`src/rtl/shifter_pkg.sv`:
```
// rtl/shifter_pkg.sv - shared op encoding and defaults for the B-operand shifter
package shifter_pkg;

  typedef enum logic [1:0] {
    SH_NOP = 2'b00,
    SH_LSL = 2'b01,
    SH_LSR = 2'b10,
    SH_ASR = 2'b11
  } shift_op_t;

  localparam int DEFAULT_WIDTH = 16;

endpackage

```
`src/rtl/shifter_core.sv`:
```
// rtl/shifter_core.sv - combinational single-position shift with carry-out
module shifter_core
  import shifter_pkg::*;
#(
  parameter int WIDTH = DEFAULT_WIDTH
) (
  input  logic [WIDTH-1:0] shift_in,
  input  logic [1:0]       shift_op,
  output logic [WIDTH-1:0] shift_out,
  output logic             carry_out
);

  always_comb begin
    shift_out = '0;
    carry_out = 1'b0;
    case (shift_op)
      SH_NOP: begin
        shift_out = shift_in;
        carry_out = 1'b0;
      end
      SH_LSL: begin
        shift_out = {shift_in[WIDTH-2:0], 1'b0};
        carry_out = shift_in[WIDTH-1];
      end
      SH_LSR: begin
        shift_out = {1'b0, shift_in[WIDTH-1:1]};
        carry_out = shift_in[0];
      end
      SH_ASR: begin
        shift_out = {shift_in[WIDTH-1], shift_in[WIDTH-1:1]};
        carry_out = shift_in[0];
      end
      // Unknown op poisons the result instead of reusing a stale value
      default: begin
        shift_out = 'x;
        carry_out = 1'bx;
      end
    endcase
  end

endmodule

```
`src/rtl/shifter_unit.sv`:
```
// rtl/shifter_unit.sv - B-operand shifter with registered result and status flags
module shifter_unit
  import shifter_pkg::*;
#(
  parameter int WIDTH = DEFAULT_WIDTH
) (
  input  logic             clk,
  input  logic             rst_n,
  input  logic [WIDTH-1:0] shift_in,
  input  logic [1:0]       shift_op,
  input  logic             in_valid,
  output logic [WIDTH-1:0] shift_out,
  output logic             carry_out,
  output logic [WIDTH-1:0] out_q,
  output logic             carry_q,
  output logic             zero_q,
  output logic             neg_q,
  output logic             out_valid
);

  shifter_core #(
    .WIDTH(WIDTH)
  ) u_core (
    .shift_in (shift_in),
    .shift_op (shift_op),
    .shift_out(shift_out),
    .carry_out(carry_out)
  );

  // Zero flag resets high so it stays consistent with the cleared out_q
  always_ff @(posedge clk or negedge rst_n) begin
    if (!rst_n) begin
      out_q     <= '0;
      carry_q   <= 1'b0;
      zero_q    <= 1'b1;
      neg_q     <= 1'b0;
      out_valid <= 1'b0;
    end else begin
      out_valid <= in_valid;
      if (in_valid) begin
        out_q   <= shift_out;
        carry_q <= carry_out;
        zero_q  <= (shift_out == '0);
        neg_q   <= shift_out[WIDTH-1];
      end
    end
  end

endmodule

```
`config.mk`:
```
export PLATFORM = ihp-sg13g2
export DESIGN_NAME = shifter_unit
export DESIGN_NICKNAME = d
export VERILOG_FILES = /design/src/rtl/shifter_pkg.sv /design/src/rtl/shifter_core.sv /design/src/rtl/shifter_unit.sv
export SDC_FILE = /design/constraint.sdc
export NUM_CORES = 1
export LEC_CHECK = 0
export ABC_CLOCK_PERIOD_IN_PS = 1200
export BUFFER_PORTS_ARGS = -buffer_cell sg13g2_buf_4
export CAP_MARGIN = 20
export CORE_UTILIZATION = 51
export CTS_BUF_LIST = sg13g2_buf_4
export DETAILED_ROUTE_END_ITERATION = 10
export PLACE_DENSITY = 0.84
export SLEW_MARGIN = 20
export SYNTH_ARGS = -nofsm -noshare
export SYNTH_HDL_FRONTEND = slang
export SYNTH_SLANG_ARGS = --single-unit
```
`constraint.sdc`:
```
create_clock -name clk -period 1.2 [get_ports clk]
set_clock_uncertainty 0.15 [all_clocks]
set_input_delay 0.18 -clock clk [delete_from_list [all_inputs] [get_ports clk]]
set_output_delay 0.18 -clock clk [all_outputs]
set_load 0.03 [all_outputs]
```
# Word level (Yosys, flattened, before mapping)
# Index checks and enable logic that the tools add are counted.
[totals] register_bits=20 out_inout_bits=37
[op_classes] n_eq_ne=3 n_mux=2 reduce_logical=3
[op_table] cell="16-bit one-hot mux with 4 select lines" n=1
[op_table] cell="16-bit logical NOT" n=1
[op_table] cell="2-bit equality test (second input constant)" n=2
[op_table] cell="1-bit one-hot mux with 3 select lines" n=1
[op_table] cell="2-bit by 1-bit equality test with 1-bit output (second input constant)" n=1
[op_table] cell="2-bit logical NOT" n=1
[op_table] cell="2-bit OR reduction" n=1

# Depth between registers and ports, before layout
# Gate-level depths: netlist of the first run.
[logic_depth] word_depth=3 ltp_mapped=6 ltp_nobuf=4

# By module
# From an unflattened synthesis of the first run, not the netlist that was laid out.
[hier_totals] hier_cells=89 area_unflattened_um2=2159.1
[by_module_without_submodules] module="shifter_unit" n_inst=1 cells_each=48 area_per_inst_um2=1413.4
[by_module_without_submodules] module="shifter_core" n_inst=1 cells_each=41 area_per_inst_um2=745.7

# Worst setup path before layout of the first run
# No wires, ideal clock.
[synth_path] path_kind="input-to-reg" start="input shift_op[0]" end="register out_q[10]" setup_time_ns=0.123 t_arrival_ns=0.890 required_time_ns=0.927 setup_slack_ns=0.037 path_stages=6 n_path_buf=2 path_cell_list="buf_16 -> buf_8 -> inv_2 -> a21oi_1 -> o21ai_1 -> mux2_1"
[synth_via] elab_chain_cells=2 word_cells_on_any_way=5 cone_classes="eq/ne (3); mux (1); reduce/logical (1)"
[synth_lines] item="from (decl)" line_no="shifter_unit.sv:10" text="input logic [1:0] shift_op,"
[synth_lines] item="2-bit equality test, or another cell as far along" line_no="shifter_core.sv:16" text="case (shift_op)"
[synth_lines] item="16-bit one-hot mux with 4 select lines (*)" line_no="shifter_core.sv:16"
[synth_lines] item="net shift_out[10]" line_no="shifter_unit.sv:12" text="output logic [WIDTH-1:0] shift_out,"
[synth_lines] item="to (signal assigned)" line_no="shifter_unit.sv:41" text="out_q <= shift_out;"
[synth_lines] item="to (decl)" line_no="shifter_unit.sv:14" text="output logic [WIDTH-1:0] out_q,"
# The timed path passes the listed nets; every way through them passes the cells marked *.
# A chain may end at the register's enable or synchronous reset.

# Worst setup path after layout of the first run
[layout_path] start="input shift_op[0]" end="output shift_out[7]"
[layout_via] elab_chain_cells=2 word_cells_on_any_way=5 cone_classes="eq/ne (3); mux (1); reduce/logical (1)"
[layout_lines] item="2-bit equality test, or another cell as far along" line_no="shifter_core.sv:16"
[layout_lines] item="16-bit one-hot mux with 4 select lines (*)" line_no="shifter_core.sv:16"
[layout_lines] item="to (decl)" line_no="shifter_unit.sv:12"
# Mark *: on every way between the ends. The rest lies on a longest branch, timed or not.

==> flow_summary.toml, run 1 <==
[floorplanning]
die_width_um = 101.0
die-height_um = 101.0
dieArea_um2 = 10210
rows = 17
initial_core_util_pct = 52.64
tap_cells = 0
io_pins = 58
placeableCoreArea_um2 = 4226

[worst_hold_path]
hp-class = "input port to async pin"

[power]
p_clk_share_pct = 16.9
power_frac_seq_pct = 54.2
ir_worst_vdd_mv = 3.674
p_leak_nw = 99.58
p_comb_share_pct = 28.9
switching_share_pct = 24.64
powerDensity_nw_per_um2 = 561.9
internal-power_mw = 1.332
net-switching-power_mw = 0.4355
total_power_mw = 1.768

[synthesis]
syn-cell-area_um2 = 2224
ys_seq_elements = 19
synth_compound_area_share_pct = 12.64
syn_avg_cell_area_um2 = 17.24
synth_xor_area_share_pct = 0
synth_largest_area_cell = "dfrbpq_1"
yosysWarningCount = 1
synth_comb_area_leader = "multiplexers"
ys_top_cells_by_area = "dfrbpq_1, mux2_1, a21oi_1, o21ai_1, nand2_1"
synth_top_cell_area_share_pct = 41.84
yosys.cell_types.count = 25
syn_inst = 129
synth_mux_area_share_pct = 20.56
yosys.area_share.simple_pct = 16.07
syn-num-nets = 150
ys.flop_type = "dfrbpq_1"
yosysSeqAreaShare_pct = 41.84

[worst_setup_path]
cp_slowest_cell = "mux2_1"
cp_common_cell = "buf_4"
cp_cell_sequence = "buf_4 > buf_1 > mux2_1 > nor2_1 > a21oi_2 > buf_4"
critPathRequiredTime_ns = 0.87
cp-start-kind = "input port"
slowest_delay_ns = 0.19
critPathCaptureType = "output port"
path_max_fanout = 8
crit_arrival_ns = 0.83
crit_type = "input port to output port"

[sta]
drv_fanout = 0
finalHoldViolations = 0
setup_viol = 0
rsz0062_at_grt = "true"
relSlewSlack_pct = 93.17
drv_slew = 0
period_needed_ns = 1.162
setup_slack_ns = 0.03772
fmax_ghz = 0.8604
fin_tns_setup_ns = 0
period_share_pct = 96.86
worst_pin_slew_ns = 0.1713

[routing]
drt-wirelength-per-cell_um = 27.07
postRouteAntennaNets = 0
dr_total_vias = 1222
post-route-drc-count = 0
vias_per_cell = 6.080
drt-total-wl_um = 5441
drt_iter0_markers = 73
drtPass1Iterations = 4

[place]
gp_congestion = 0.4887
dp_hpwl_um = 4473
placed_area_um2 = 3016
numPortBuffers = 57
dp_slack_ns = 0.04795

[grt]
grt_pass1_vias = 1190
grt-ovfl-total = 0
grt_max_degree = 9
antenna_found_initial = 0
grtUsageTotal_pct = 7.673
grt_pass1_wl_um = 8503

[outcome]
status = "finished, final reports clean"

[clocking]
cts_tree = "built"
clock_latency_ns = 0.18
clkSinkCount = 19
root_buffer = "buf_4"
clk_pin_slew_ns = 0.04
cts_made_buffers = 5
htreeDepth = 2
ctsLongestPathBuffers = 2

[cells_and_area]
syn_to_final_growth_pct = 41.44
drive_gt1_share_pct = 36.82
n_antenna_cell = 0
stdcell_area_um2 = 3146
nNetsFinal = 223
final_cell_mix = "buf_4, mux2_1, dfrbpq_1"
final_common_cell = "buf_4"

[job]
maxCapViolations = 0
[state kept, by name, indices dropped and copies added, names as in the netlist]
signal     flops
out_q         16
carry_q        1
out_valid      1
zero_q         1
[critical path: cells and delay by family]
family	cells	cell delay (ns)
AOI/OAI and AO/OA	1	0.06
buffers and inverters	3	0.33
muxes	1	0.19
and+or+nand+nor	1	0.08
[cell families (layout without fill, tap and decap cells)]
logic type / count (synthesis) / in the layout
buffers and inverters: 16 / 88
DFF: 19 / 19
and+or+nand+nor: 40 / 40
muxes: 25 / 25
AOI/OAI and AO/OA: 29 / 29
[worst paths after layout]
path	start	to	slack [ns]	cells past startpoint
setup / recovery	shift_op[0]	shift_out[7]	0.04	6
min in group clk	in_valid	zero_q	0.08	3
hold reg to reg	zero_q	zero_q	0.16	2
setup reg to reg	out_q[3]	out_q[3]	0.62	1
hold / removal	rst_n	out_q[6]	0.03	1
max in group asynchronous	rst_n	out_q[14]	0.66	2
[cells in the mapped netlist (2+ instances only)]
cell	n
mux2_2	2
nor2b_1	4
nand2b_1	3
a221oi_1	2
a22oi_1	2
inv_1	5
buf_1	2
mux2_1	23
o21ai_1	11
and2_1	8
a21oi_1	13
nor2_1	6
dfrbpq_1	19
nand2_1	12
buf_8	2
buf_4	2
nor4_1	3
buf_2	3
[through the flow]
step / hold WS [ns] / instances / utilization [%]
after floorplan: 0.06223 / 129 / -
after global placement: 0.1490 / 190 / 71.36
after CTS: 0.03141 / 196 / 73.21
after detailed placement: 0.1506 / 190 / 71.36
final: 0.03284 / 201 / 74.45
after global routing: 0.02251 / 201 / 74.45
[area by class of cell]
type	instances	area, um^2
clock buffer	5	72.58
clock inverter	1	5.443
fill	170	1080
inverter	6	38.10
multi-input combinational	94	1101
sequential	19	930.8
timing repair buffer	76	997.9
[per-layer routing]
metal   GRT usage [%]  up-vias  wire length (um)
Metal2          22.16      567              3173
Metal5              0        -                 0
Metal4        0.09452        0               183
Metal1              -      610                 -
Metal3          10.16       45              2083
[timing repair]
item | CTS | global route
hold buffers | 0 | 0
setup endpoints to repair | 0 | 5
setup buffers | 0 | 5
resized for setup | 0 | 4
[power by group through the flow]
stage,combinational [mW],clock (mW),sequential (mW)
after floorplan,0.203,0,1.03
after global placement,0.493,0,0.964
after detailed placement,0.503,0,0.968
after CTS,0.507,0.303,0.959
after global routing,0.544,0.332,0.963
final,0.511,0.299,0.957
(Power assumes the default switching activity.)
==> run 2, diff against run 1 <==
--- a/config.mk
+++ b/config.mk
@@ -5,13 +5,13 @@
 export SDC_FILE = /design/constraint.sdc
 export NUM_CORES = 1
 export LEC_CHECK = 0
-export ABC_CLOCK_PERIOD_IN_PS = 1200
+export ABC_CLOCK_PERIOD_IN_PS = 1500
 export BUFFER_PORTS_ARGS = -buffer_cell sg13g2_buf_4
 export CAP_MARGIN = 20
-export CORE_UTILIZATION = 51
+export CORE_UTILIZATION = 54
 export CTS_BUF_LIST = sg13g2_buf_4
 export DETAILED_ROUTE_END_ITERATION = 10
-export PLACE_DENSITY = 0.84
+export PLACE_DENSITY = 0.88
 export SLEW_MARGIN = 20
 export SYNTH_ARGS = -nofsm -noshare
 export SYNTH_HDL_FRONTEND = slang
==> constraint.sdc (replaced) <==
create_clock -name clk -period 1.5 [get_ports clk]
set_clock_uncertainty 0.15 [all_clocks]
set_input_delay 0.225 -clock clk [delete_from_list [all_inputs] [get_ports clk]]
set_output_delay 0.225 -clock clk [all_outputs]
set_load 0.03 [all_outputs]
==> flow_summary.toml, run 2 (same netlist as run 1, synthesis figures left out) <==
[cells_and_area]
nNetsFinal = 221
final_common_cell = "buf_4"
n_antenna_cell = 0
drive_gt1_share_pct = 33.17
largest_reg_flops = 16
top_register = "out_q"
syn_to_final_growth_pct = 38.91
final_util_pct = 80.03
final_cell_mix = "buf_4, mux2_1, dfrbpq_1, buf_1, a21oi_1"
nFillCells = 170

[worst_setup_path]
r2r_end = "out_q[15]"
rr_startpoint = "out_q[15]"
cp-start-kind = "input port"
crit_path_start = "shift_op[0]"
crit_arrival_ns = 0.93
regToRegSetupSlack_ns = 0.91
path_max_fanout = 8
r2r_cells = 1
critPathCaptureType = "output port"
endpoint = "shift_out[11]"
critPathRequiredTime_ns = 1.12
crit_type = "input port to output port"

[sta]
relSlewSlack_pct = 91.52
setup_viol = 0
drv_slew = 0
period_share_pct = 87.24
fin_tns_setup_ns = 0
period_needed_ns = 1.309
setup_slack_ns = 0.1914
fmax_ghz = 0.7642
whs_ns = 0.09856
worst_pin_slew_ns = 0.2127
finalHoldViolations = 0
rsz0062_at_grt = "false"
drv_fanout = 0

[routing]
post-route-drc-count = 0
drt-wirelength-per-cell_um = 27.52
drt-total-wl_um = 5477
dr_total_vias = 1183
vias_per_cell = 5.945
postRouteAntennaNets = 0
drtPass1Iterations = 4
drt_iter0_markers = 104

[clocking]
cts_setup_buffers = 0
clock_latency_ns = 0.19
cts_tree = "built"
holdBufCountCts = 0
cts_resized = 0
ctsLongestPathBuffers = 2
clk_pin_slew_ns = 0.04
root_buffer = "buf_4"
htreeDepth = 2
clkSinkCount = 19
cts_made_buffers = 5

[power]
powerDensity_nw_per_um2 = 457.1
power_frac_seq_pct = 54.3
internal-power_mw = 1.059
p_leak_nw = 73.43
p_comb_share_pct = 28.3
total_power_mw = 1.413
switching_share_pct = 25.05
ir_worst_vdd_mv = 4.062
p_clk_share_pct = 17.4
net-switching-power_mw = 0.3539

[job]
maxCapViolations = 0

[grt]
grt-ovfl-total = 0
antenna_found_initial = 0
grt_max_degree = 9
grt_pass1_wl_um = 8301
grtUsageTotal_pct = 8.213
grt_pass1_vias = 1178

[place]
dp_slack_ns = 0.2102
gp_congestion = 0.4711
numPortBuffers = 57
dp_hpwl_um = 4561

[floorplanning]
die-height_um = 99.18
tap_cells = 0
placeableCoreArea_um2 = 3861
die_width_um = 99.18
dieArea_um2 = 9837
rows = 16
initial_core_util_pct = 57.61
io_pins = 58

[worst_hold_path]
hp-class = "input port to async pin"

[outcome]
status = "finished, final reports clean"
run 2: per-layer routing:
metal / GRT usage (%) / vias to the layer above / share of wire (%) / wire, um
Metal1: - / 606 / - / -
Metal2: 21.95 / 526 / 54 / 2943
Metal3: 12.11 / 51 / 41 / 2267
Metal4: 0 / 0 / 4.9 / 266
Metal5: 0 / - / 0 / 0
run 2: layout make-up:
type,instances,area (um^2),area share [%]
multi-input combinational,94,1096,35.47
timing repair buffer,74,950.7,30.77
sequential,19,930.8,30.12
clock buffer,5,72.58,2.349
inverter,6,34.47,1.116
clock inverter,1,5.443,0.1762
run 2: power by group through the flow:
stage                     logic [mW]  registers, mW  clock network, mW
after floorplan                0.162          0.824                  0
after global placement         0.393          0.771                  0
after detailed placement       0.401          0.774                  0
after CTS                      0.403          0.767              0.251
after global routing           0.425          0.771              0.275
final                          0.400          0.767              0.246
run 2: critical path, stage by stage:
cell	delay, ns
buf_4	0.07
buf_1	0.14
nor2b_1	0.11
a21oi_1	0.05
o21ai_1	0.17
buf_4	0.17
run 2: worst min path at each step:
stage,from,endpoint,slack (ns),depth (start not counted)
detailed placement,zero_q,zero_q,0.15,2
global placement,zero_q,zero_q,0.15,2
floorplan,in_valid,out_valid,0.11,0
finish,rst_n,out_q[4],0.1,1
CTS,rst_n,out_q[4],0.09,1
global route,rst_n,out_q[4],0.08,1
run 2: stage by stage:
stage,cells,instance area [um^2]
after floorplan,129,2224
after global placement,193,3012
after detailed placement,193,3012
after CTS,199,3090
after global routing,199,3090
final,199,3090
==> run 3, diff against run 2 <==
--- a/config.mk
+++ b/config.mk
@@ -8,10 +8,9 @@
 export ABC_CLOCK_PERIOD_IN_PS = 1500
 export BUFFER_PORTS_ARGS = -buffer_cell sg13g2_buf_4
 export CAP_MARGIN = 20
-export CORE_UTILIZATION = 54
-export CTS_BUF_LIST = sg13g2_buf_4
+export CORE_UTILIZATION = 53
 export DETAILED_ROUTE_END_ITERATION = 10
-export PLACE_DENSITY = 0.88
+export PLACE_DENSITY = 0.87
 export SLEW_MARGIN = 20
 export SYNTH_ARGS = -nofsm -noshare
 export SYNTH_HDL_FRONTEND = slang
==> constraint.sdc (replaced) <==
create_clock -name clk -period 1.5 [get_ports clk]
set_clock_uncertainty 0.15 [all_clocks]
set_input_delay 0 -clock clk [delete_from_list [all_inputs] [get_ports clk]]
set_output_delay 0 -clock clk [all_outputs]
set_load 0.03 [all_outputs]
==> flow_summary.toml, run 3 (same netlist as run 1, synthesis figures left out) <==
[outcome]
status = "finished, final reports clean"

[routing]
drt-wirelength-per-cell_um = 27.52
drt_iter0_markers = 268
wl_metal2_um = 3147
vias_per_cell = 6.014
routed.top_layer = "Metal4"
drtPass1Iterations = 4
postRouteAntennaNets = 0
dr_total_vias = 1245
drt-total-wl_um = 5696
metal4_length_um = 282
post-route-drc-count = 0
wl_metal3_um = 2265

[cells_and_area]
final_common_cell = "buf_4"
top_register = "out_q"
nNetsFinal = 229
n_antenna_cell = 0
drive_gt1_share_pct = 32.85
stdcell_area_um2 = 3242
layout.cells.non_filler = 207
final_cell_mix = "buf_4, mux2_1, dfrbpq_1, a21oi_1, dlygate4sd3_1"
syn_to_final_growth_pct = 45.76
largest_reg_flops = 16

[sta]
setup_viol = 0
finalHoldViolations = 0
relSlewSlack_pct = 88.99
drv_fanout = 0
worst_pin_slew_ns = 0.2762
period_needed_ns = 1.371
fin_tns_setup_ns = 0
whs_ns = 0.006392
drv_slew = 0
fmax_ghz = 0.7294
rsz0062_at_grt = "false"
period_share_pct = 91.40

[worst_setup_path]
path_max_fanout = 4
critPathCaptureType = "flip-flop"
critPathRequiredTime_ns = 1.41
cp-start-kind = "input port"
crit_arrival_ns = 1.28
crit_type = "input port to flip-flop"

[power]
p_leak_nw = 73.49
power_frac_seq_pct = 55.9
internal-power_mw = 1.017
p_clk_share_pct = 13.2
powerDensity_nw_per_um2 = 420.8
net-switching-power_mw = 0.3469
p_comb_share_pct = 30.8
ir_worst_vdd_mv = 1.857
switching_share_pct = 25.43

[place]
dp_hpwl_um = 4442
dp_cells = 188
gp_congestion = 0.4766
placed_area_um2 = 2979
numPortBuffers = 57

[grt]
grt_pass1_vias = 1268
grt-ovfl-total = 0
grt_pass1_wl_um = 8704
grtUsageTotal_pct = 8.169
grt_max_degree = 9
antenna_found_initial = 0

[clocking]
clkSinkCount = 19
cts_tree = "built"
clock_latency_ns = 0.18
root_buffer = "buf_2"
ctsLongestPathBuffers = 2
cts_made_buffers = 5
htreeDepth = 2
cts_setup_buffers = 0
clk_pin_slew_ns = 0.06

[floorplanning]
dieArea_um2 = 9957
tap_cells = 0
die-height_um = 99.79
io_pins = 58
die_width_um = 99.79
placeableCoreArea_um2 = 3890
rows = 16
initial_core_util_pct = 57.18

[worst_hold_path]
hp-class = "input port to flip-flop"

[job]
maxCapViolations = 0
run 3: layout make-up:
type / instances / area [um^2]
Fill cell: 141 / 647.7
Sequential cell: 19 / 930.8
Inverter: 6 / 34.47
Clock buffer: 5 / 45.36
Multi-Input combinational cell: 94 / 1096
Timing Repair Buffer: 82 / 1130
Clock inverter: 1 / 5.443
run 3: final timing paths:
kind                        startpoint        end  slack, ns  cells after the start
min reg2reg                   out_q[8]   out_q[8]       0.18                      1
max in group asynchronous        rst_n     zero_q       0.64                      3
max reg2reg                  out_q[10]  out_q[10]       0.56                      2
min                        shift_op[1]  out_q[13]      0.006                      4
min in group asynchronous        rst_n   out_q[6]       0.21                      2
max                        shift_in[5]     zero_q       0.13                      7
run 3: per-layer routing:
layer | vias up | track usage (%)
Metal5 | - | 0
Metal4 | 0 | 0.2003
Metal3 | 53 | 11.28
Metal2 | 572 | 22.68
Metal1 | 620 | -
run 3: stage by stage:
| step | setup WS [ns] | util, % | total power, mW |
|---|---|---|---|
| floorplan | 0.5171 | - | 0.9858 |
| global placement | 0.4714 | 76.59 | 1.162 |
| detailed placement | 0.4240 | 76.59 | 1.170 |
| CTS | 0.1581 | 82.93 | 1.363 |
| global route | 0.08700 | 83.35 | 1.416 |
| finish | 0.1290 | 83.35 | 1.364 |
run 3: timing repair:
action / 4_1_cts / 5_1_grt
endpoints found under the hold margin: 16 / 1
hold buffers: 12 / 1
gates resized for setup: 0 / 0
run 3: power groups by stage:
stage | registers [mW] | logic, mW | clock network, mW
global placement | 0.771 | 0.390 | 0
floorplan | 0.824 | 0.162 | 0
global route | 0.767 | 0.446 | 0.203
CTS | 0.763 | 0.420 | 0.179
detailed placement | 0.774 | 0.396 | 0
finish | 0.763 | 0.421 | 0.181
run 3: worst max-delay path, cell delays in order:
cell and delay, ns:
dlygate4sd3_1 0.37, buf_4 0.09, nor4_1 0.15, dlygate4sd3_1 0.40, nand2_1 0.07, nor4_2 0.13, a22oi_1 0.07
